The PDK used here is ASAP7 with modified .lib files: the timing, capacitance and power values were changed, while the .lef, .gds and wire RC files are unchanged. All results below are for the modified .lib, and differ from what the original PDK gives.

[src/rtl/pipe_pkg.sv]
//------------------------------------------------------------------------------
// Module   : pipe_pkg
// Brief    : Shared state encoding and default widths for the pipeline skid stage.
// Revision : 1.0 - initial release
//------------------------------------------------------------------------------
`default_nettype none

package pipe_pkg;

  localparam int unsigned c_DATA_W = 32;
  localparam int unsigned c_CTRL_W = 8;

  typedef enum logic [1:0] {
    EMPTY = 2'd0,
    HALF  = 2'd1,
    FULL  = 2'd2
  } state_t;

endpackage

`default_nettype wire

[src/rtl/pipe_slot.sv]
//------------------------------------------------------------------------------
// Module   : pipe_slot
// Brief    : One payload+control register; control can be cleared independently.
// Revision : 1.0 - initial release
//------------------------------------------------------------------------------
`default_nettype none

module pipe_slot #(
  parameter int unsigned DATA_W = 32,
  parameter int unsigned CTRL_W = 8
) (
  input  logic              clk,
  input  logic              resetn,
  input  logic              load,
  input  logic              clr_ctrl,
  input  logic [DATA_W-1:0] d_data,
  input  logic [CTRL_W-1:0] d_ctrl,
  output logic [DATA_W-1:0] q_data,
  output logic [CTRL_W-1:0] q_ctrl
);

  logic [DATA_W-1:0] r_data;
  logic [CTRL_W-1:0] r_ctrl;

  // Clear takes priority over load so a squashed entry never leaves live control.
  always_ff @(posedge clk or negedge resetn) begin
    if (!resetn) begin
      r_data <= '0;
      r_ctrl <= '0;
    end else begin
      if (load) begin
        r_data <= d_data;
      end
      if (clr_ctrl) begin
        r_ctrl <= '0;
      end else if (load) begin
        r_ctrl <= d_ctrl;
      end
    end
  end

  assign q_data = r_data;
  assign q_ctrl = r_ctrl;

endmodule

`default_nettype wire

[src/rtl/pipe_skid_stage.sv]
//------------------------------------------------------------------------------
// Module   : pipe_skid_stage
// Brief    : Two-entry registered skid buffer between pipeline stages with flush.
// Revision : 1.0 - initial release
//------------------------------------------------------------------------------
`default_nettype none

module pipe_skid_stage
  import pipe_pkg::*;
#(
  parameter int unsigned DATA_W = c_DATA_W,
  parameter int unsigned CTRL_W = c_CTRL_W
) (
  input  logic              clk,
  input  logic              resetn,
  input  logic              flush,
  input  logic              in_valid,
  output logic              in_ready,
  input  logic [DATA_W-1:0] in_data,
  input  logic [CTRL_W-1:0] in_ctrl,
  output logic              out_valid,
  input  logic              out_ready,
  output logic [DATA_W-1:0] out_data,
  output logic [CTRL_W-1:0] out_ctrl,
  output logic [1:0]        occupancy
);

  state_t r_state;
  state_t w_state_nxt;

  logic              w_accept;
  logic              w_emit;
  logic              w_main_load;
  logic              w_main_clr;
  logic              w_skid_load;
  logic              w_skid_clr;
  logic [DATA_W-1:0] w_main_d_data;
  logic [CTRL_W-1:0] w_main_d_ctrl;
  logic [DATA_W-1:0] w_skid_data;
  logic [CTRL_W-1:0] w_skid_ctrl;

  assign in_ready  = (r_state != FULL) && resetn;
  assign out_valid = (r_state != EMPTY);
  assign occupancy = r_state;

  assign w_accept = in_valid && in_ready;
  assign w_emit   = out_valid && out_ready;

  // Only the FULL->HALF promotion refills main from skid.
  assign w_main_d_data = (r_state == FULL) ? w_skid_data : in_data;
  assign w_main_d_ctrl = (r_state == FULL) ? w_skid_ctrl : in_ctrl;

  always_ff @(posedge clk or negedge resetn) begin
    if (!resetn) begin
      r_state <= EMPTY;
    end else begin
      r_state <= w_state_nxt;
    end
  end

  always_comb begin
    w_state_nxt = r_state;
    w_main_load = 1'b0;
    w_main_clr  = 1'b0;
    w_skid_load = 1'b0;
    w_skid_clr  = 1'b0;
    case (r_state)
      EMPTY: begin
        if (w_accept) begin
          w_state_nxt = HALF;
          w_main_load = 1'b1;
        end
      end
      HALF: begin
        if (w_accept && w_emit) begin
          w_main_load = 1'b1;
        end else if (w_accept) begin
          w_state_nxt = FULL;
          w_skid_load = 1'b1;
        end else if (w_emit) begin
          // Drop main control so out_ctrl reads zero once the stage drains.
          w_state_nxt = EMPTY;
          w_main_clr  = 1'b1;
        end
      end
      FULL: begin
        if (w_emit) begin
          w_state_nxt = HALF;
          w_main_load = 1'b1;
          w_skid_clr  = 1'b1;
        end
      end
      default: begin
        w_state_nxt = EMPTY;
      end
    endcase
    if (flush) begin
      w_state_nxt = EMPTY;
      w_main_load = 1'b0;
      w_skid_load = 1'b0;
      w_main_clr  = 1'b1;
      w_skid_clr  = 1'b1;
    end
  end

  pipe_slot #(
    .DATA_W (DATA_W),
    .CTRL_W (CTRL_W)
  ) u_main_slot (
    .clk      (clk),
    .resetn   (resetn),
    .load     (w_main_load),
    .clr_ctrl (w_main_clr),
    .d_data   (w_main_d_data),
    .d_ctrl   (w_main_d_ctrl),
    .q_data   (out_data),
    .q_ctrl   (out_ctrl)
  );

  pipe_slot #(
    .DATA_W (DATA_W),
    .CTRL_W (CTRL_W)
  ) u_skid_slot (
    .clk      (clk),
    .resetn   (resetn),
    .load     (w_skid_load),
    .clr_ctrl (w_skid_clr),
    .d_data   (in_data),
    .d_ctrl   (in_ctrl),
    .q_data   (w_skid_data),
    .q_ctrl   (w_skid_ctrl)
  );

endmodule

`default_nettype wire

[config.mk]
export PLATFORM = asap7
export DESIGN_NAME = pipe_skid_stage
export DESIGN_NICKNAME = d
export VERILOG_FILES = /design/src/rtl/pipe_pkg.sv /design/src/rtl/pipe_slot.sv /design/src/rtl/pipe_skid_stage.sv
export SDC_FILE = /design/constraint.sdc
export NUM_CORES = 1
export LEC_CHECK = 0
export BUFFER_PORTS_ARGS = -buffer_cell BUFx2_ASAP7_75t_R
export CELL_PAD_IN_SITES_DETAIL_PLACEMENT = 0
export CELL_PAD_IN_SITES_GLOBAL_PLACEMENT = 1
export CORE_UTILIZATION = 35
export CORNER = TC
export DETAILED_ROUTE_END_ITERATION = 10
export MAX_ROUTING_LAYER = M5
export PLACE_DENSITY_LB_ADDON = 0.1
export SLEW_MARGIN = 20
export SYNTH_ARGS = -nofsm -noshare
export SYNTH_HDL_FRONTEND = slang
export SYNTH_SLANG_ARGS = --single-unit
export TC_NLDM_LIB_FILES = /design/modified/asap7sc7p5t_AO_RVT_TT_nldm_211120.lib /design/modified/asap7sc7p5t_INVBUF_RVT_TT_nldm_220122.lib /design/modified/asap7sc7p5t_OA_RVT_TT_nldm_211120.lib /design/modified/asap7sc7p5t_SIMPLE_RVT_TT_nldm_211120.lib /design/modified/asap7sc7p5t_SEQ_RVT_TT_nldm_220123.lib
[constraint.sdc]
# times in ps, capacitances in fF
create_clock -name clk -period 244 [get_ports clk]
set_input_delay 12.2 -clock clk [delete_from_list [all_inputs] [get_ports clk]]
set_output_delay 12.2 -clock clk [all_outputs]
set_load 10 [all_outputs]
[asap7_excerpts/config.mk]
# From asap7/config.mk (excerpt)
# The design's config.mk overrides what is set with ?=.
export DONT_USE_CELLS          = *x1p*_ASAP7* *xp*_ASAP7*
export DONT_USE_CELLS          += SDF* ICG*
export PLACE_DENSITY ?= 0.60
export MIN_ROUTING_LAYER       ?= M2
export MIN_CLK_ROUTING_LAYER   ?= M4
export MAX_ROUTING_LAYER       ?= M7
[asap7_excerpts/tech.lef]
# From asap7/lef/asap7_tech_1x_201209.lef (excerpt)
LAYER M1
  TYPE ROUTING ;
  DIRECTION VERTICAL ;
  PITCH 0.036 ;
  WIDTH 0.018 ;
END M1
LAYER M2
  TYPE ROUTING ;
  DIRECTION HORIZONTAL ;
  WIDTH 0.018 ;
  PITCH 0.045 0.036 ;
END M2
LAYER M3
  TYPE ROUTING ;
  DIRECTION VERTICAL ;
  PITCH 0.036 ;
  WIDTH 0.018 ;
END M3
LAYER M4
  TYPE ROUTING ;
  DIRECTION HORIZONTAL ;
  PITCH 0.048 ;
  WIDTH 0.024 ;
END M4
LAYER M5
  TYPE ROUTING ;
  DIRECTION VERTICAL ;
  PITCH 0.048 ;
  WIDTH 0.024 ;
END M5
LAYER M6
  TYPE ROUTING ;
  DIRECTION HORIZONTAL ;
  PITCH 0.064 ;
  WIDTH 0.032 ;
END M6
LAYER M7
  TYPE ROUTING ;
  DIRECTION VERTICAL ;
  PITCH 0.064 ;
  WIDTH 0.032 ;
  TYPE ROUTING ;
  DIRECTION VERTICAL ;
END M7
# From asap7/lef/asap7sc7p5t_28_R_1x_220121a.lef (excerpt)
SITE asap7sc7p5t
  CLASS CORE ;
  SIZE 0.054 BY 0.270 ;
END asap7sc7p5t
[asap7_excerpts/setRC.tcl]
# From asap7/setRC.tcl (excerpt)
# Resistance in kohm and capacitance in fF, per um of wire. Final timing uses extracted values instead.
set_layer_rc -layer M2 -resistance 4.62311E-02 -capacitance 1.84542E-01
set_layer_rc -layer M3 -resistance 3.63251E-02 -capacitance 1.53955E-01
set_layer_rc -layer M4 -resistance 2.03083E-02 -capacitance 1.89434E-01
set_layer_rc -layer M5 -resistance 1.93005E-02 -capacitance 1.71593E-01
set_layer_rc -layer M6 -resistance 1.18619E-02 -capacitance 1.76146E-01
set_layer_rc -layer M7 -resistance 1.25311E-02 -capacitance 1.47030E-01
set_wire_rc -signal -resistance 3.23151E-02 -capacitance 1.73323E-01
set_wire_rc -clock -resistance 5.13971E-02 -capacitance 1.44549E-01
[asap7_excerpts/modified/cells.lib]
/* modified .lib: these are not the original PDK's values */
/* An excerpt, not the whole library; the values are the modified ones that the flow read. It holds,
   for a selection of cell families, the type with the most instances after synthesis (run 1). It
   also covers part of the worst setup path after layout (run 1). Delay tables are given for some
   arcs of that path, cut to the rows and columns near its slews and loads. Of an arc's conditions,
   only those that set its delay on the path are kept. Further tables are examples, with their first
   few index points only. Units and nominal conditions, the same in each file, are given once.
   Everything else is left out. */
/* /design/modified/asap7sc7p5t_AO_RVT_TT_nldm_211120.lib (modified) */
library (asap7sc7p5t_AO_RVT_TT_nldm_211120) {
  delay_model : table_lookup;
  capacitive_load_unit (1,ff);
  leakage_power_unit : "1pW";
  time_unit : "1ps";
  voltage_unit : "1V";
  nom_voltage : 0.7;
  lu_table_template (delay_template_7x7_x1) {
    variable_1 : input_net_transition;
    variable_2 : total_output_net_capacitance;
  }
  power_lut_template (power_template_7x7_x1) {
    variable_1 : input_transition_time;
    variable_2 : total_output_net_capacitance;
  }
  cell (AO31x2_ASAP7_75t_R) {
    area : 0.23328;
    pin (Y) {
      direction : output;
      function : "(A1 * A2 * A3) + (B)";
      timing () {
        related_pin : "B";
        timing_sense : positive_unate;
        timing_type : combinational;
        when : "(A1 * A2 * !A3)";
        cell_rise (delay_template_7x7_x1) {
          index_1 ("10, 20");
          index_2 ("1.44, 2.88");
          values ( \
            "19.7454, 22.9148", \
            "22.3657, 25.5662" \
          );
        }
      }
    }
    pin (A1) {
      direction : input;
      capacitance : 0.874972;
    }
    pin (A2) {
      direction : input;
      capacitance : 0.814443;
    }
    pin (A3) {
      direction : input;
      capacitance : 0.806314;
    }
    pin (B) {
      direction : input;
      capacitance : 0.720302;
    }
  }
  cell (AOI21x1_ASAP7_75t_R) {
    area : 0.11664;
    leakage_power () {
      value : 111.724;
    }
    pin (Y) {
      direction : output;
      function : "(!A1 * !B) + (!A2 * !B)";
      internal_power () {
        related_pin : "B";
        when : "(!A1 * !A2)";
        rise_power (power_template_7x7_x1) {
          index_1 ("5, 10");
          index_2 ("0.36, 0.72, 1.44");
          values ( \
            "0.172487, 0.175171, 0.178446", \
            "0.16858, 0.171918, 0.174938" \
          );
        }
      }
    }
    pin (A1) {
      direction : input;
      capacitance : 0.878891;
    }
    pin (A2) {
      direction : input;
      capacitance : 0.760998;
    }
    pin (B) {
      direction : input;
      capacitance : 0.896152;
    }
  }
  cell (AOI221x1_ASAP7_75t_R) {
    area : 0.20412;
    pin (Y) {
      direction : output;
      function : "(!A1 * !B1 * !C) + (!A1 * !B2 * !C) + (!A2 * !B1 * !C) + (!A2 * !B2 * !C)";
      timing () {
        related_pin : "B2";
        timing_sense : negative_unate;
        timing_type : combinational;
        when : "(A1 * !A2 * B1 * !C)";
        cell_fall (delay_template_7x7_x1) {
          index_1 ("20, 40");
          index_2 ("0.72, 1.44, 2.88");
          values ( \
            "13.1321, 16.6035, 23.321", \
            "16.1218, 20.0148, 27.1951" \
          );
        }
      }
    }
    pin (A1) {
      direction : input;
      capacitance : 0.696999;
    }
    pin (A2) {
      direction : input;
      capacitance : 0.660015;
    }
    pin (B1) {
      direction : input;
      capacitance : 0.696748;
    }
    pin (B2) {
      direction : input;
      capacitance : 0.664473;
    }
    pin (C) {
      direction : input;
      capacitance : 0.686711;
    }
  }
}
/* /design/modified/asap7sc7p5t_INVBUF_RVT_TT_nldm_220122.lib (modified) */
library (asap7sc7p5t_INVBUF_RVT_TT_nldm_211120) {
  lu_table_template (delay_template_7x7_x1) {
    variable_1 : input_net_transition;
    variable_2 : total_output_net_capacitance;
  }
  cell (BUFx2_ASAP7_75t_R) {
    area : 0.0729;
    leakage_power () {
      value : 137.79;
    }
    pin (Y) {
      direction : output;
      function : "A";
    }
    pin (A) {
      direction : input;
      capacitance : 0.36331;
    }
  }
  cell (BUFx6f_ASAP7_75t_R) {
    area : 0.1458;
    pin (Y) {
      direction : output;
      function : "A";
      timing () {
        related_pin : "A";
        timing_sense : positive_unate;
        timing_type : combinational;
        cell_rise (delay_template_7x7_x1) {
          index_1 ("5, 10, 20, 40");
          index_2 ("2.88, 5.76, 11.52, 23.04, 46.08");
          values ( \
            "15.4233, 17.9659, 22.431, 30.7757, 47.0697", \
            "17.2409, 19.7782, 24.2497, 32.5937, 48.8979", \
            "20.7118, 23.2388, 27.6918, 36.0282, 52.2435", \
            "25.9458, 28.5502, 33.0521, 41.4303, 57.6803" \
          );
        }
      }
    }
    pin (A) {
      direction : input;
      capacitance : 0.817952;
    }
  }
  cell (INVx1_ASAP7_75t_R) {
    area : 0.04374;
    leakage_power () {
      value : 44.5082;
    }
    pin (Y) {
      direction : output;
      function : "!A";
      timing () {
        related_pin : "A";
        timing_sense : negative_unate;
        timing_type : combinational;
        cell_rise (delay_template_7x7_x1) {
          index_1 ("5, 10, 20");
          index_2 ("0.72, 1.44");
          values ( \
            "6.90715, 9.84125", \
            "8.69936, 11.6159", \
            "11.5932, 15.2686" \
          );
        }
      }
    }
    pin (A) {
      direction : input;
      capacitance : 0.557935;
    }
  }
}
/* /design/modified/asap7sc7p5t_OA_RVT_TT_nldm_211120.lib (modified) */
library (asap7sc7p5t_OA_RVT_TT_nldm_211120) {
  lu_table_template (delay_template_7x7_x1) {
    variable_1 : input_net_transition;
    variable_2 : total_output_net_capacitance;
  }
  power_lut_template (power_template_7x7_x1) {
    variable_1 : input_transition_time;
    variable_2 : total_output_net_capacitance;
  }
  cell (OA21x2_ASAP7_75t_R) {
    area : 0.10206;
    leakage_power () {
      value : 117.363;
    }
    pin (Y) {
      direction : output;
      function : "(A1 * B) + (A2 * B)";
      timing () {
        related_pin : "A1";
        timing_sense : positive_unate;
        timing_type : combinational;
        cell_rise (delay_template_7x7_x1) {
          index_1 ("5, 10");
          index_2 ("1.44, 2.88, 5.76");
          values ( \
            "14.0934, 16.5575, 20.8344", \
            "15.1096, 17.572, 21.8436" \
          );
        }
      }
      internal_power () {
        related_pin : "B";
        when : "(!A1 * A2)";
        rise_power (power_template_7x7_x1) {
          index_1 ("5, 10, 20");
          index_2 ("1.44, 2.88, 5.76");
          values ( \
            "0.147604, 0.154736, 0.161973", \
            "0.144457, 0.151375, 0.158796", \
            "0.140901, 0.144103, 0.152164" \
          );
        }
      }
    }
    pin (A1) {
      direction : input;
      capacitance : 0.432654;
    }
    pin (A2) {
      direction : input;
      capacitance : 0.456215;
    }
    pin (B) {
      direction : input;
      capacitance : 0.44667;
    }
  }
}
/* /design/modified/asap7sc7p5t_SIMPLE_RVT_TT_nldm_211120.lib (modified) */
library (asap7sc7p5t_SIMPLE_RVT_TT_nldm_211120) {
  lu_table_template (delay_template_7x7_x1) {
    variable_1 : input_net_transition;
    variable_2 : total_output_net_capacitance;
  }
  cell (AND3x1_ASAP7_75t_R) {
    area : 0.08748;
    leakage_power () {
      value : 99.7524;
    }
    pin (Y) {
      direction : output;
      function : "(A * B * C)";
    }
    pin (A) {
      direction : input;
      capacitance : 0.406931;
    }
    pin (B) {
      direction : input;
      capacitance : 0.38158;
    }
    pin (C) {
      direction : input;
      capacitance : 0.38108;
    }
  }
  cell (AND4x1_ASAP7_75t_R) {
    area : 0.10206;
    pin (Y) {
      direction : output;
      function : "(A * B * C * D)";
      timing () {
        related_pin : "A";
        timing_sense : positive_unate;
        timing_type : combinational;
        cell_rise (delay_template_7x7_x1) {
          index_1 ("5, 10, 20");
          index_2 ("0.72, 1.44");
          values ( \
            "19.8121, 22.9154", \
            "20.6613, 23.791", \
            "22.6271, 25.727" \
          );
        }
      }
    }
    pin (A) {
      direction : input;
      capacitance : 0.410288;
    }
    pin (B) {
      direction : input;
      capacitance : 0.381239;
    }
    pin (C) {
      direction : input;
      capacitance : 0.37902;
    }
    pin (D) {
      direction : input;
      capacitance : 0.391768;
    }
  }
  cell (NAND2x1_ASAP7_75t_R) {
    area : 0.08748;
    leakage_power () {
      value : 57.4784;
    }
    pin (Y) {
      direction : output;
      function : "(!A) + (!B)";
      timing () {
        related_pin : "A";
        timing_sense : negative_unate;
        timing_type : combinational;
        cell_rise (delay_template_7x7_x1) {
          index_1 ("5, 10");
          index_2 ("0.72, 1.44");
          values ( \
            "10.896, 14.0084", \
            "12.6971, 15.9117" \
          );
        }
      }
    }
    pin (A) {
      direction : input;
      capacitance : 0.782245;
    }
    pin (B) {
      direction : input;
      capacitance : 0.782361;
    }
  }
  cell (NOR2x1_ASAP7_75t_R) {
    area : 0.08748;
    leakage_power () {
      value : 104.22;
    }
    pin (Y) {
      direction : output;
      function : "(!A * !B)";
      timing () {
        related_pin : "A";
        timing_sense : negative_unate;
        timing_type : combinational;
        cell_rise (delay_template_7x7_x1) {
          index_1 ("5, 10");
          index_2 ("0.72, 1.44");
          values ( \
            "7.97669, 10.388", \
            "9.26898, 11.6994" \
          );
        }
      }
    }
    pin (A) {
      direction : input;
      capacitance : 0.791074;
    }
    pin (B) {
      direction : input;
      capacitance : 0.803572;
    }
  }
  cell (OR2x2_ASAP7_75t_R) {
    area : 0.08748;
    pin (Y) {
      direction : output;
      function : "(A) + (B)";
      timing () {
        related_pin : "B";
        timing_sense : positive_unate;
        timing_type : combinational;
        cell_rise (delay_template_7x7_x1) {
          index_1 ("40, 80, 160");
          index_2 ("5.76, 11.52");
          values ( \
            "37.6881, 49.1495", \
            "45.4311, 56.9314", \
            "56.0806, 67.6015" \
          );
        }
      }
    }
    pin (A) {
      direction : input;
      capacitance : 0.461112;
    }
    pin (B) {
      direction : input;
      capacitance : 0.473895;
    }
  }
  cell (OR3x1_ASAP7_75t_R) {
    area : 0.08748;
    leakage_power () {
      value : 61.2476;
    }
    pin (Y) {
      direction : output;
      function : "(A) + (B) + (C)";
    }
    pin (A) {
      direction : input;
      capacitance : 0.538273;
    }
    pin (B) {
      direction : input;
      capacitance : 0.503286;
    }
    pin (C) {
      direction : input;
      capacitance : 0.503547;
    }
  }
  cell (TIEHIx1_ASAP7_75t_R) {
    area : 0.04374;
    leakage_power () {
      value : 0.824223;
    }
    pin (H) {
      direction : output;
      function : "1";
    }
  }
}
/* /design/modified/asap7sc7p5t_SEQ_RVT_TT_nldm_220123.lib (modified) */
library (asap7sc7p5t_SEQ_RVT_TT_nldm_220123) {
  lu_table_template (delay_template_7x7) {
    variable_1 : input_net_transition;
    variable_2 : total_output_net_capacitance;
  }
  power_lut_template (passive_power_template_7x1) {
    variable_1 : input_transition_time;
  }
  cell (DFFASRHQNx1_ASAP7_75t_R) {
    area : 0.37908;
    leakage_power () {
      value : 210.645;
    }
    pin (QN) {
      direction : output;
      function : "IQN";
      timing () {
        related_pin : "CLK";
        timing_sense : non_unate;
        timing_type : rising_edge;
        cell_rise (delay_template_7x7) {
          index_1 ("20, 40, 80");
          index_2 ("0.72, 1.44, 2.88, 5.76");
          values ( \
            "45.6565, 49.8703, 56.7761, 68.1996", \
            "50.1756, 54.3765, 61.2911, 72.7178", \
            "56.57, 60.7775, 67.6921, 79.1188" \
          );
        }
      }
    }
    pin (CLK) {
      direction : input;
      capacitance : 0.398093;
      internal_power () {
        when : "(!D * !RESETN * !SETN * !QN)";
        rise_power (passive_power_template_7x1) {
          index_1 ("5, 10, 20");
          values ( \
            "0.229632, 0.227133, 0.222936" \
          );
        }
      }
    }
    pin (D) {
      direction : input;
      capacitance : 0.483044;
    }
    pin (RESETN) {
      direction : input;
      capacitance : 0.636219;
    }
    pin (SETN) {
      direction : input;
      capacitance : 0.928327;
    }
    ff (IQN,IQNN) {
      clear : "!SETN";
      clocked_on : "CLK";
      next_state : "!D";
      preset : "!RESETN";
    }
  }
}
Results with the modified .lib:
; ---- Cells and area after synthesis (run 1), for the excerpt's cell types
[synth_cell_usage]
columns = cell, n, area_um2
row1 = DFFASRHQNx1, 82, 31.085
row2 = AOI21x1, 64, 7.465
row3 = INVx1, 58, 2.537
row4 = OA21x2, 36, 3.674
row5 = AND3x1, 36, 3.149
row6 = NAND2x1, 34, 2.974
row7 = BUFx2, 30, 2.187
row8 = AOI221x1, 8, 1.633
row9 = OR3x1, 8, 0.700
row10 = BUFx6f, 3, 0.437
row11 = AND4x1, 3, 0.306
row12 = AO31x2, 1, 0.233
row13 = NOR2x1, 1, 0.087
row14 = OR2x2, 1, 0.087
row15 = TIEHIx1, 1, 0.044
row16 = types not in the excerpt (12), 73, 12.160
row17 = all cells, 439, 68.759

; ---- Cell delays on the worst setup path of the routed design (run 1)
; Loads are pin plus wire capacitance. Wire resistance can move a delay away from a plain table lookup.
[layout_path_start]
path_kind = register to register
launch_clk_at_ps = 62.9
[layout_path_arcs]
columns = cell, pins, edge_in_out, wire_delay_in_ps, input_slew_ps, output_load_fF, cell_delay_ps
row1 = DFFASRHQNx1, CLK to QN, rise to rise, 0.0, 23.6, 1.97, 53.2
row2 = BUFx6f, A to Y, rise to rise, 0.0, 25.5, 2.45, 21.7
row3 = BUFx6f, A to Y, rise to rise, 0.3, 8.9, 4.45, 17.9
row4 = AND4x1, A to Y, rise to rise, 0.3, 12.0, 0.99, 22.2
row5 = AO31x2, B to Y, rise to rise, 0.1, 12.9, 2.64, 23.0
row6 = BUFx6f, A to Y, rise to rise, 0.3, 14.8, 23.10, 32.6
row7 = OR2x2, B to Y, rise to rise, 1.4, 43.4, 6.60, 39.7
row8 = AOI221x1, B2 to Y, rise to fall, 0.8, 34.1, 0.72, 15.2
[layout_capture]
t_arrival_ps = 291.6
t_required_ps = 301.5
path_slack_ps = 9.8

Results with the modified .lib:
==> results of run 1 <==
[what timing repair did]
item | 4_1_cts | 5_1_grt
setup buffers | 2 | 0
pin swaps | 0 | 0
endpoints found under the setup margin | 3 | 2
hold endpoints to repair | 164 | 4
resized for setup | 1 | 2
hold buffers | 121 | 4
[layout make-up]
type                    count  area (µm²)  area share [%]
clock buffers              15        1.79            1.97
clock inverters             1      0.0583          0.0640
inverters                  60        2.67            2.93
multi-input cells         245        30.2            33.1
flip-flops and latches     82        31.1            34.1
well taps                 102        2.97            3.26
tie cells                  82        3.59            3.93
repair buffers            235        18.8            20.6
[worst max-delay path by stage]
stage                     slack, ps          from  cells after the start                     to
final                            10  occupancy[0]                      7  u_main_slot.q_ctrl[1]
after global routing              1  occupancy[0]                      3              out_valid
after CTS                         4  occupancy[0]                      5               in_ready
after detailed placement         26  occupancy[0]                      5  u_main_slot.q_ctrl[7]
after global placement           31  occupancy[0]                      5  u_main_slot.q_ctrl[3]
after floorplan                  38  occupancy[1]                      6  u_main_slot.q_data[0]
[power by group]
part	total, µW	internal, µW	switching (µW)	leakage (µW)
Sequential	411	369	41.9	0.0110
Clock	252	131	122	0.00237
Combinational	383	140	243	0.0434
Total	1050	639	406	0.0568
[sequential cells by signal, summed over array words and instances, names as in the netlist]
name	cells
occupancy	2
u_main_slot.q_ctrl	8
u_main_slot.q_data	32
u_skid_slot.q_ctrl	8
u_skid_slot.q_data	32
[Yosys cell counts]
cell type / count / share of area, %
AND2x2: 1 / 0.13
AND3x1: 36 / 4.6
AND4x1: 3 / 0.45
AO21x1: 1 / 0.13
AO31x2: 1 / 0.34
AO32x1: 8 / 1.4
AOI211x1: 1 / 0.25
AOI21x1: 64 / 11
AOI221x1: 8 / 2.4
BUFx12f: 3 / 1.1
BUFx2: 30 / 3.2
BUFx3: 14 / 1.8
BUFx4f: 1 / 0.17
BUFx6f: 3 / 0.64
DFFASRHQNx1: 82 / 45
INVx1: 58 / 3.7
INVx2: 2 / 0.17
NAND2x1: 34 / 4.3
NOR2x1: 1 / 0.13
OA211x2: 8 / 1.4
OA21x2: 36 / 5.3
OA221x2: 32 / 11
OAI21x1: 1 / 0.17
OR2x2: 1 / 0.13
OR3x1: 8 / 1.0
OR5x1: 1 / 0.17
TIEHIx1: 1 / 0.064
[kinds of logic (layout without fill, tap and decap cells)]
| kind of cell | Yosys count | after routing |
|---|---|---|
| buf+inv | 111 | 311 |
| flops | 82 | 82 |
| compound gates | 160 | 160 |
| other cells | 1 | 82 |
| simple gates | 85 | 85 |
[layer usage]
metal	vias to the layer above	wire length (µm)	global-route usage, %
M1	1997	-	-
M2	2930	659	18.2
M3	241	746	14.6
M4	66	88	1.51
M5	0	61	2.87
M6	0	0	-
M7	-	0	-
[critical path: cells and delay by family, from the launching register on]
| family | cells | cell delay (ps) |
|---|---|---|
| buffers and inverters | 3 | 72 |
| and+or+nand+nor | 2 | 62 |
| DFF | 1 | 53 |
| AOI/OAI and AO/OA | 2 | 38 |
[through the flow]
stage / hold slack (ps) / setup WS (ps) / cell area (µm²) / cells / power, µW
6_report: 0.969 / 9.85 / 91.2 / 822 / 1050
5_1_grt: 0.123 / 1.22 / 91.2 / 822 / 1090
4_1_cts: 0.268 / 3.55 / 90.8 / 818 / 1050
3_5_place_dp: 36.2 / 25.9 / 79.9 / 679 / 774
3_3_place_gp: 35.9 / 31.1 / 79.9 / 679 / 771
2_1_floorplan: -4.94 / 37.7 / 72.3 / 520 / 687
==> impl_metrics.py, run 1 <==
metrics = {
    "status": {
        "status": "finished, final reports clean",
    },
    "power": {
        "powerDensity_nw_per_um2": 11500,
        "leakage_uw": 0.0568,
        "peakVddDrop_uv": 2560,
    },
    "detailed_routing": {
        "drc": 0,
        "dr.first_iter.drc_count": 137,
        "drt_first_pass_iters": 4,
        "ant_nets": 0,
        "viasPerCell": 6.37,
        "vias": 5234,
        "wl_um": 1560,
        "wl_per_cell_um": 1.89,
    },
    "worst_setup_path": {
        "crit_top_cell": "BUFx6f",
        "cp_cell_sequence": "BUFx6f, BUFx6f, AND4x1, AO31x2, BUFx6f, OR2x2, AOI221x1",
        "worstSetupStartpointType": "flop",
        "critPathArrivalTime_ps": 292,
        "reg2reg_from": "occupancy[0]",
        "path_class": "flop to flop",
        "slowest_delay_ps": 53,
        "worst-r2r-cell-count": 7,
        "worstPathRequired_ps": 301,
        "r2r_end": "u_main_slot.q_ctrl[1]",
        "worstPathMaxFanout": 24,
        "reg2reg_slack_ps": 10,
        "cp_slowest_cell": "DFFASRHQNx1",
        "critPathCaptureType": "flop",
    },
    "logic_synthesis": {
        "synth.cell_area_um2": 68.8,
        "synth-compound-area-share_pct": 33.0,
        "yosys.area_share.simple_pct": 10.9,
        "synth_comb_area_leader": "compound AO/OA/AOI/OAI gates",
        "synth.ff_latch_count": 82,
        "ys_seq_area_share_pct": 45.2,
        "synth_warnings": 1,
        "synth-adder-area-share_pct": 0,
        "synth-xor-area-share_pct": 0,
        "syn_area_per_cell_um2": 0.157,
        "synthCells": 439,
        "synth.distinct_cells": 27,
    },
    "final_layout": {
        "layout-drive-gt1-share_pct": 46.3,
        "final_util_pct": 47.3,
        "diodes": 0,
        "mostFrequentLayoutCells": "BUFx2, DFFASRHQNx1, TIEHIx1",
        "fill_cells": 1042,
        "nNetsFinal": 760,
        "area_growth_syn_to_layout_pct": 32.6,
        "final_common_cell": "BUFx2",
    },
    "floorplan": {
        "core_um2": 193,
        "fp.dieArea_um2": 257,
        "die_w_um": 16.0,
        "start_util_pct": 35.7,
        "rows": 51,
        "fp.dieH_um": 16.0,
        "ioPinCount": 89,
    },
    "sta": {
        "setup_violations": 0,
        "finalSetupTns_ps": 0,
        "hold_violations": 0,
        "fmax_mhz": 4270,
        "period_needed_ps": 234,
        "rsz0062_at_grt": "false",
        "worst_pin_slew_ps": 94.7,
        "clock_skew_ps": 2.98,
        "max_slew_margin_pct": 70.4,
        "fin_crit_sh_pct": 96.0,
        "slew_viol_final": 0,
    },
    "grt": {
        "grt_pass1_vias": 5116,
        "grt_usage_pct": 9.89,
        "grt_pass1_wl_um": 2550,
        "grt_start_max_net_pins": 56,
        "grt_overflow_total": 0,
    },
    "clock_tree": {
        "h-tree-depth": 3,
        "clkLatencyLatePin_ps": 63,
        "root_buffer": "BUFx4",
        "numCtsBuffers": 9,
        "cts_tree": "done",
        "clockBufferDepth": 2,
        "clk_pin_slew_ps": 25,
        "numClockSinks": 82,
    },
    "min_path": {
        "hp-class": "input pin to async pin",
    },
    "placed_design": {
        "hpwl_um": 1020,
        "routabilityCongestion": 0.583,
        "portBuffers": 88,
    },
    "run": {
        "maxCapViolCount": 0,
    },
}
(Power assumes the default switching activity.)
==> run 2, diff against run 1 <==
--- a/config.mk
+++ b/config.mk
@@ -5,6 +5,7 @@
 export SDC_FILE = /design/constraint.sdc
 export NUM_CORES = 1
 export LEC_CHECK = 0
+export ABC_AREA = 1
 export BUFFER_PORTS_ARGS = -buffer_cell BUFx2_ASAP7_75t_R
 export CELL_PAD_IN_SITES_DETAIL_PLACEMENT = 0
 export CELL_PAD_IN_SITES_GLOBAL_PLACEMENT = 1
@@ -16,5 +17,7 @@
 export SLEW_MARGIN = 20
 export SYNTH_ARGS = -nofsm -noshare
 export SYNTH_HDL_FRONTEND = slang
+export SYNTH_HIERARCHICAL = 1
+export SYNTH_MINIMUM_KEEP_SIZE = 0
 export SYNTH_SLANG_ARGS = --single-unit
 export TC_NLDM_LIB_FILES = /design/modified/asap7sc7p5t_AO_RVT_TT_nldm_211120.lib /design/modified/asap7sc7p5t_INVBUF_RVT_TT_nldm_220122.lib /design/modified/asap7sc7p5t_OA_RVT_TT_nldm_211120.lib /design/modified/asap7sc7p5t_SIMPLE_RVT_TT_nldm_211120.lib /design/modified/asap7sc7p5t_SEQ_RVT_TT_nldm_220123.lib
Results with the modified .lib:
==> run 2 against run 1 <==
Against the previous run: the flow now finishes with violations (hold timing); non-clock buffer count down 5; wire length down 8.2%; clock power up 2%; critical path type unchanged; hold slack worse by 1.2 ps; utilization up 0.14 points; design area down 4.3%; clock-buffer cell count down 4; final cell count up 5.1%.
==> impl_metrics.py, run 2 <==
metrics = {
    "sta": {
        "slew_viol_final": 0,
        "finalSetupTns_ps": 0,
        "clock_skew_ps": 3.97,
        "rsz0062_at_grt": "false",
        "period_needed_ps": 237,
        "max_slew_margin_pct": 49.9,
        "setup_violations": 0,
        "fmax_mhz": 4220,
        "hold_ws_ps": -0.214,
        "fin_crit_sh_pct": 97.1,
        "hold_violations": 2,
        "final.setup.worst_slack_ps": 6.99,
        "worst_pin_slew_ps": 160,
    },
    "run": {
        "maxCapViolCount": 0,
    },
    "worst_setup_path": {
        "crit_top_cell": "BUFx6f",
        "cp_cell_sequence": "BUFx6f, OAI21x1, NOR3x1, OA211x2, BUFx6f, NOR2x1, AO21x2",
        "slowest_delay_ps": 59,
        "reg2reg_slack_ps": 7,
        "worstSetupStartpointType": "flop",
        "worstPathRequired_ps": 295,
        "worst-r2r-cell-count": 7,
        "critPathArrivalTime_ps": 288,
        "worstPathMaxFanout": 29,
        "path_class": "flop to flop",
        "cp_slowest_cell": "DFFASRHQNx1",
        "critPathCaptureType": "flop",
    },
    "power": {
        "peakVddDrop_uv": 4280,
        "leakage_uw": 0.0563,
        "switchingPower_uw": 538,
        "p_clk_share_pct": 19.5,
        "switching_share_pct": 40.8,
        "powerDensity_nw_per_um2": 15100,
        "seq_power_share_pct": 37.6,
        "p_int_uw": 779,
        "combPwrFrac_pct": 42.9,
    },
    "detailed_routing": {
        "wl_per_cell_um": 1.65,
        "ant_nets": 0,
        "drc": 0,
        "vias": 4988,
        "viasPerCell": 5.77,
        "wl_um": 1430,
        "drt_first_pass_iters": 3,
        "dr.first_iter.drc_count": 101,
    },
    "logic_synthesis": {
        "synth_top_flop_cell": "DFFASRHQNx1",
        "synth.ff_latch_count": 82,
        "synth.top_cell.area_share_pct": 47.6,
        "syn_area_per_cell_um2": 0.138,
        "ys_seq_area_share_pct": 47.6,
        "synth_top_cell_by_area": "DFFASRHQNx1",
        "synth_warnings": 34,
        "synthCells": 473,
        "yosys-top-cells-count": "INVx1, DFFASRHQNx1, NOR2x1, AO21x2, AO21x1",
        "synth.distinct_cells": 25,
        "ys_top_cells_by_area": "DFFASRHQNx1, AO21x2, NOR2x1, AO21x1, AND3x1",
        "async_flop_share_pct": 100,
        "synth_most_common_cell": "INVx1",
        "synth.cell_area_um2": 65.3,
    },
    "final_layout": {
        "layout.cells.non_filler": 864,
        "final_common_cell": "BUFx2",
        "mostFrequentLayoutCells": "BUFx2, INVx1, DFFASRHQNx1, TIEHIx1, NOR2x1",
        "multi_input_area_um2": 25.6,
        "fill_cells": 1056,
        "seqCellArea_um2": 31.1,
        "layout-drive-gt1-share_pct": 41.2,
        "stdcell_area_um2": 87.2,
        "area_growth_syn_to_layout_pct": 33.6,
        "nNetsFinal": 804,
        "diodes": 0,
    },
    "clock_tree": {
        "numCtsBuffers": 9,
        "clk_pin_slew_ps": 27,
        "h-tree-depth": 3,
        "clockBufferDepth": 2,
        "clkLatencyLatePin_ps": 64,
        "cts_tree": "done",
        "root_buffer": "BUFx4",
        "numClockSinks": 82,
    },
    "placed_design": {
        "dpl-instance-area_um2": 75.9,
        "placed_cells": 722,
        "routabilityCongestion": 0.568,
        "portBuffers": 88,
        "post-place-ws_ps": 18.5,
        "hpwl_um": 901,
    },
    "grt": {
        "grt_pass1_wl_um": 2310,
        "grt_overflow_total": 0,
        "grt_pass1_vias": 4930,
        "grt_start_max_net_pins": 83,
        "grt_usage_pct": 9.45,
    },
    "floorplan": {
        "fp.dieArea_um2": 245,
        "ioPinCount": 89,
        "start_util_pct": 35.5,
        "fp.dieH_um": 15.7,
        "core_um2": 184,
        "rows": 50,
        "die_w_um": 15.7,
    },
    "min_path": {
        "hp-class": "input pin to async pin",
    },
    "status": {
        "status": "finished, violations left",
        "violations": "hold timing",
    },
}
run 2: cell count changes after synthesis, moves of 8 or more:
cell	change
AO21x1	+45
AO21x2	+60
AO32x1	-8
AOI21x1	-63
AOI221x1	-8
BUFx2	-20
INVx1	+27
NAND2x1	-18
NOR2x1	+68
OA21x2	-36
OA221x2	-32
OAI22x1	+16
run 2: layout make-up:
type | count | area share [%]
inverter | 89 | 4.58
sequential | 82 | 35.6
clock inverter | 5 | 0.451
tie | 82 | 4.11
clock buffer | 11 | 1.79
multi-input combinational | 265 | 29.3
tap | 100 | 3.34
timing repair buffer | 230 | 20.8
run 2: worst paths after layout:
kind / to / start
max in group asynchronous: u_main_slot/q_ctrl[5] / resetn
min: u_main_slot/q_data[24] / resetn
max: u_main_slot/q_data[0] / occupancy[1]
min reg2reg: u_main_slot/q_ctrl[0] / u_main_slot/q_ctrl[0]
max reg2reg: u_main_slot/q_data[0] / occupancy[1]
min in group clk: u_skid_slot/q_data[6] / in_data[6]
run 2: cell families after synthesis:
kind of cell,Yosys count,share of synthesized area (%)
DFF,82,47.6
and+or+nand+nor,134,18.4
AOI/OAI and AO/OA,131,20.7
other,3,0.201
buffers and inverters,123,13.1
run 2: repair_timing:
action	4_1_cts	5_1_grt
resized for setup	0	4
hold endpoints to repair	141	10
hold buffers	115	10
pin swaps	0	0
setup buffers	1	0
setup endpoints to repair	1	9
run 2: worst max-delay path: cells and delay by family (launching register included):
| kind | cells | cell delay [ps] |
|---|---|---|
| simple gates | 2 | 34 |
| compound gates | 3 | 62 |
| buf+inv | 2 | 61 |
| flops | 1 | 59 |
run 2: metal layers:
metal / track usage (%) / routed length, µm
M2: 15.7 / 578
M3: 15.1 / 716
M4: 1.69 / 68
M5: 2.90 / 64
M6: - / 0
M7: - / 0
run 2: metrics by stage:
step / util (%) / total power [µW]
final: 47.5 / 1320
after global routing: 47.5 / 1370
after CTS: 47.0 / 1320
after detailed placement: 41.3 / 1010
after global placement: 41.3 / 1010
after floorplan: - / 910
run 2: power groups by stage:
stage	sequential [µW]	combinational, µW	clock [µW]
6_report	495	565	258
5_1_grt	502	593	276
4_1_cts	495	563	265
3_5_place_dp	504	508	0
3_3_place_gp	503	505	0
2_1_floorplan	494	417	0
==> run 3, diff against run 2 <==
--- a/config.mk
+++ b/config.mk
@@ -7,6 +7,7 @@
 export LEC_CHECK = 0
 export ABC_AREA = 1
 export BUFFER_PORTS_ARGS = -buffer_cell BUFx2_ASAP7_75t_R
+export CAP_MARGIN = 40
 export CELL_PAD_IN_SITES_DETAIL_PLACEMENT = 0
 export CELL_PAD_IN_SITES_GLOBAL_PLACEMENT = 1
 export CORE_UTILIZATION = 35
@@ -14,6 +15,7 @@
 export DETAILED_ROUTE_END_ITERATION = 10
 export MAX_ROUTING_LAYER = M5
 export PLACE_DENSITY_LB_ADDON = 0.1
+export SETUP_SLACK_MARGIN = 30.0
 export SLEW_MARGIN = 20
 export SYNTH_ARGS = -nofsm -noshare
 export SYNTH_HDL_FRONTEND = slang
Results with the modified .lib:
==> run 3 against run 2 <==
Against the previous run: the run now ends clean; via count grew 4.3%; sequential cell count is the same; die area is the same; setup slack gained 22 ps; critical path type unchanged; highest routed layer unchanged.
==> impl_metrics.py, run 3 (synthesis results as in run 2) <==
metrics = {
    "clock_tree": {
        "h-tree-depth": 3,
        "numCtsBuffers": 9,
        "clockBufferDepth": 2,
        "clkLatencyLatePin_ps": 64,
        "cts_tree": "done",
        "numClockSinks": 82,
        "root_buffer": "BUFx4",
        "clk_pin_slew_ps": 25,
    },
    "final_layout": {
        "fill_cells": 1053,
        "final_util_pct": 48.9,
        "area_growth_syn_to_layout_pct": 37.5,
        "stdcell_area_um2": 89.8,
        "layout-drive-gt1-share_pct": 42.0,
        "mostFrequentLayoutCells": "BUFx2, INVx1, DFFASRHQNx1, TIEHIx1, NOR2x1",
        "final_common_cell": "BUFx2",
        "layout.cells.non_filler": 873,
        "nNetsFinal": 813,
        "diodes": 0,
    },
    "worst_setup_path": {
        "worstPathRequired_ps": 294,
        "path_class": "flop to flop",
        "crit_cells": 6,
        "r2r_end": "u_main_slot/q_data[5]",
        "startpoint": "occupancy[0]",
        "worstPathMaxFanout": 12,
        "slowest_delay_ps": 63,
        "critPathCaptureType": "flop",
        "worstSetupStartpointType": "flop",
        "critical-path-top-delay-family": "compound AO/OA/AOI/OAI gates",
        "reg2reg_from": "occupancy[0]",
        "critPathBufInv": 2,
        "cp_cell_sequence": "BUFx6f, AO21x1, OA211x2, BUFx12f, NOR2x1, AO21x2",
        "cp_slowest_cell": "DFFASRHQNx1",
        "worst-r2r-cell-count": 6,
        "reg2reg_slack_ps": 29,
        "crit_end": "u_main_slot/q_data[5]",
        "critPathArrivalTime_ps": 265,
    },
    "floorplan": {
        "die_w_um": 15.7,
        "fp.dieArea_um2": 245,
        "ioPinCount": 89,
        "start_util_pct": 35.5,
        "rows": 50,
        "core_um2": 184,
        "fp.dieH_um": 15.7,
    },
    "detailed_routing": {
        "ant_nets": 0,
        "drc": 0,
        "viasPerCell": 5.96,
        "wl_um": 1560,
        "vias": 5203,
        "drt_first_pass_iters": 4,
        "wl_per_cell_um": 1.78,
        "dr.first_iter.drc_count": 121,
    },
    "sta": {
        "rsz0062_at_grt": "true",
        "period_needed_ps": 215,
        "fin_crit_sh_pct": 88.0,
        "worst_pin_slew_ps": 157,
        "finalSetupTns_ps": 0,
        "setup_violations": 0,
        "hold_ws_ps": 1.19,
        "max_slew_margin_pct": 51.0,
        "hold_violations": 0,
        "slew_viol_final": 0,
        "fmax_mhz": 4660,
        "clock_skew_ps": 3.47,
    },
    "placed_design": {
        "dpl-instance-area_um2": 76.0,
        "hpwl_um": 920,
        "placed_cells": 723,
        "portBuffers": 88,
        "routabilityCongestion": 0.555,
    },
    "min_path": {
        "hp-class": "input pin to async pin",
    },
    "power": {
        "powerDensity_nw_per_um2": 14700,
        "leakage_uw": 0.0619,
        "peakVddDrop_uv": 3440,
    },
    "grt": {
        "grt_start_max_net_pins": 83,
        "grt_overflow_total": 0,
        "grt_pass1_wl_um": 2420,
        "grt_usage_pct": 10.0,
        "grt_pass1_vias": 4978,
    },
    "status": {
        "status": "finished, final reports clean",
    },
    "run": {
        "maxCapViolCount": 0,
    },
}
## run 3: changes by cell type in the layout (fill, tap and decap cells not counted), moves of 2 or more
cell	change
BUFx6f	+9
BUFx12f	+6
BUFx2	-6
BUFx4f	+3
INVx2	-2
## run 3: cell type report
class / instances / area (µm²) / share of cell area [%]
multi-input combinational: 266 / 25.8 / 28.7
tap: 100 / 2.92 / 3.25
timing repair buffer: 238 / 20.4 / 22.7
tie: 82 / 3.59 / 4.00
clock inverter: 2 / 0.175 / 0.195
sequential: 82 / 31.1 / 34.6
clock buffer: 14 / 1.82 / 2.03
inverter: 89 / 4.04 / 4.50
## run 3: tightest hold or removal path, stage by stage
cell	delay [ps]
BUFx2	13
BUFx2	22
BUFx6f	48
## run 3: per-layer routing
| metal | routed length, µm | vias to the layer above | global-route usage, % |
|---|---|---|---|
| M1 | - | 2002 | - |
| M5 | 63 | 0 | 2.78 |
| M4 | 83 | 65 | 1.61 |
| M2 | 620 | 2900 | 17.1 |
| M7 | 0 | - | - |
| M3 | 789 | 236 | 15.9 |
| M6 | 0 | 0 | - |
## run 3: repair_timing
item                                   4_1_cts  5_1_grt
hold buffers                               100       20
pin swaps                                    3        1
setup buffers                                6        0
endpoints found under the hold margin      123       22
setup endpoints to repair                   50       77
gates cloned                                 5        3
resized for setup                           18       11
## run 3: per-stage QoR
step,total power [µW],worst slack (ps)
after floorplan,911,19.2
after detailed placement,1010,17.1
after global routing,1370,23.1
final,1320,29.2
after global placement,1010,19.5
after CTS,1320,27.3
## run 3: how the worst min path moves through the flow
| stage | slack [ps] | from | to |
|---|---|---|---|
| final | 1 | resetn | u_skid_slot/q_data[2] |
| after global routing | 0.5 | in_ctrl[7] | u_skid_slot/q_ctrl[7] |
| after CTS | 0.03 | in_data[7] | u_skid_slot/q_data[7] |
| after detailed placement | 36 | in_data[29] | u_skid_slot/q_data[29] |
| after global placement | 36 | in_data[29] | u_skid_slot/q_data[29] |
| after floorplan | -5 | resetn | occupancy[0] |
## run 3: power by group
group,switching [µW],leakage (µW),internal [µW]
Sequential,71.4,0.0101,424
Clock,128,0.00261,136
Combinational,334,0.0491,223
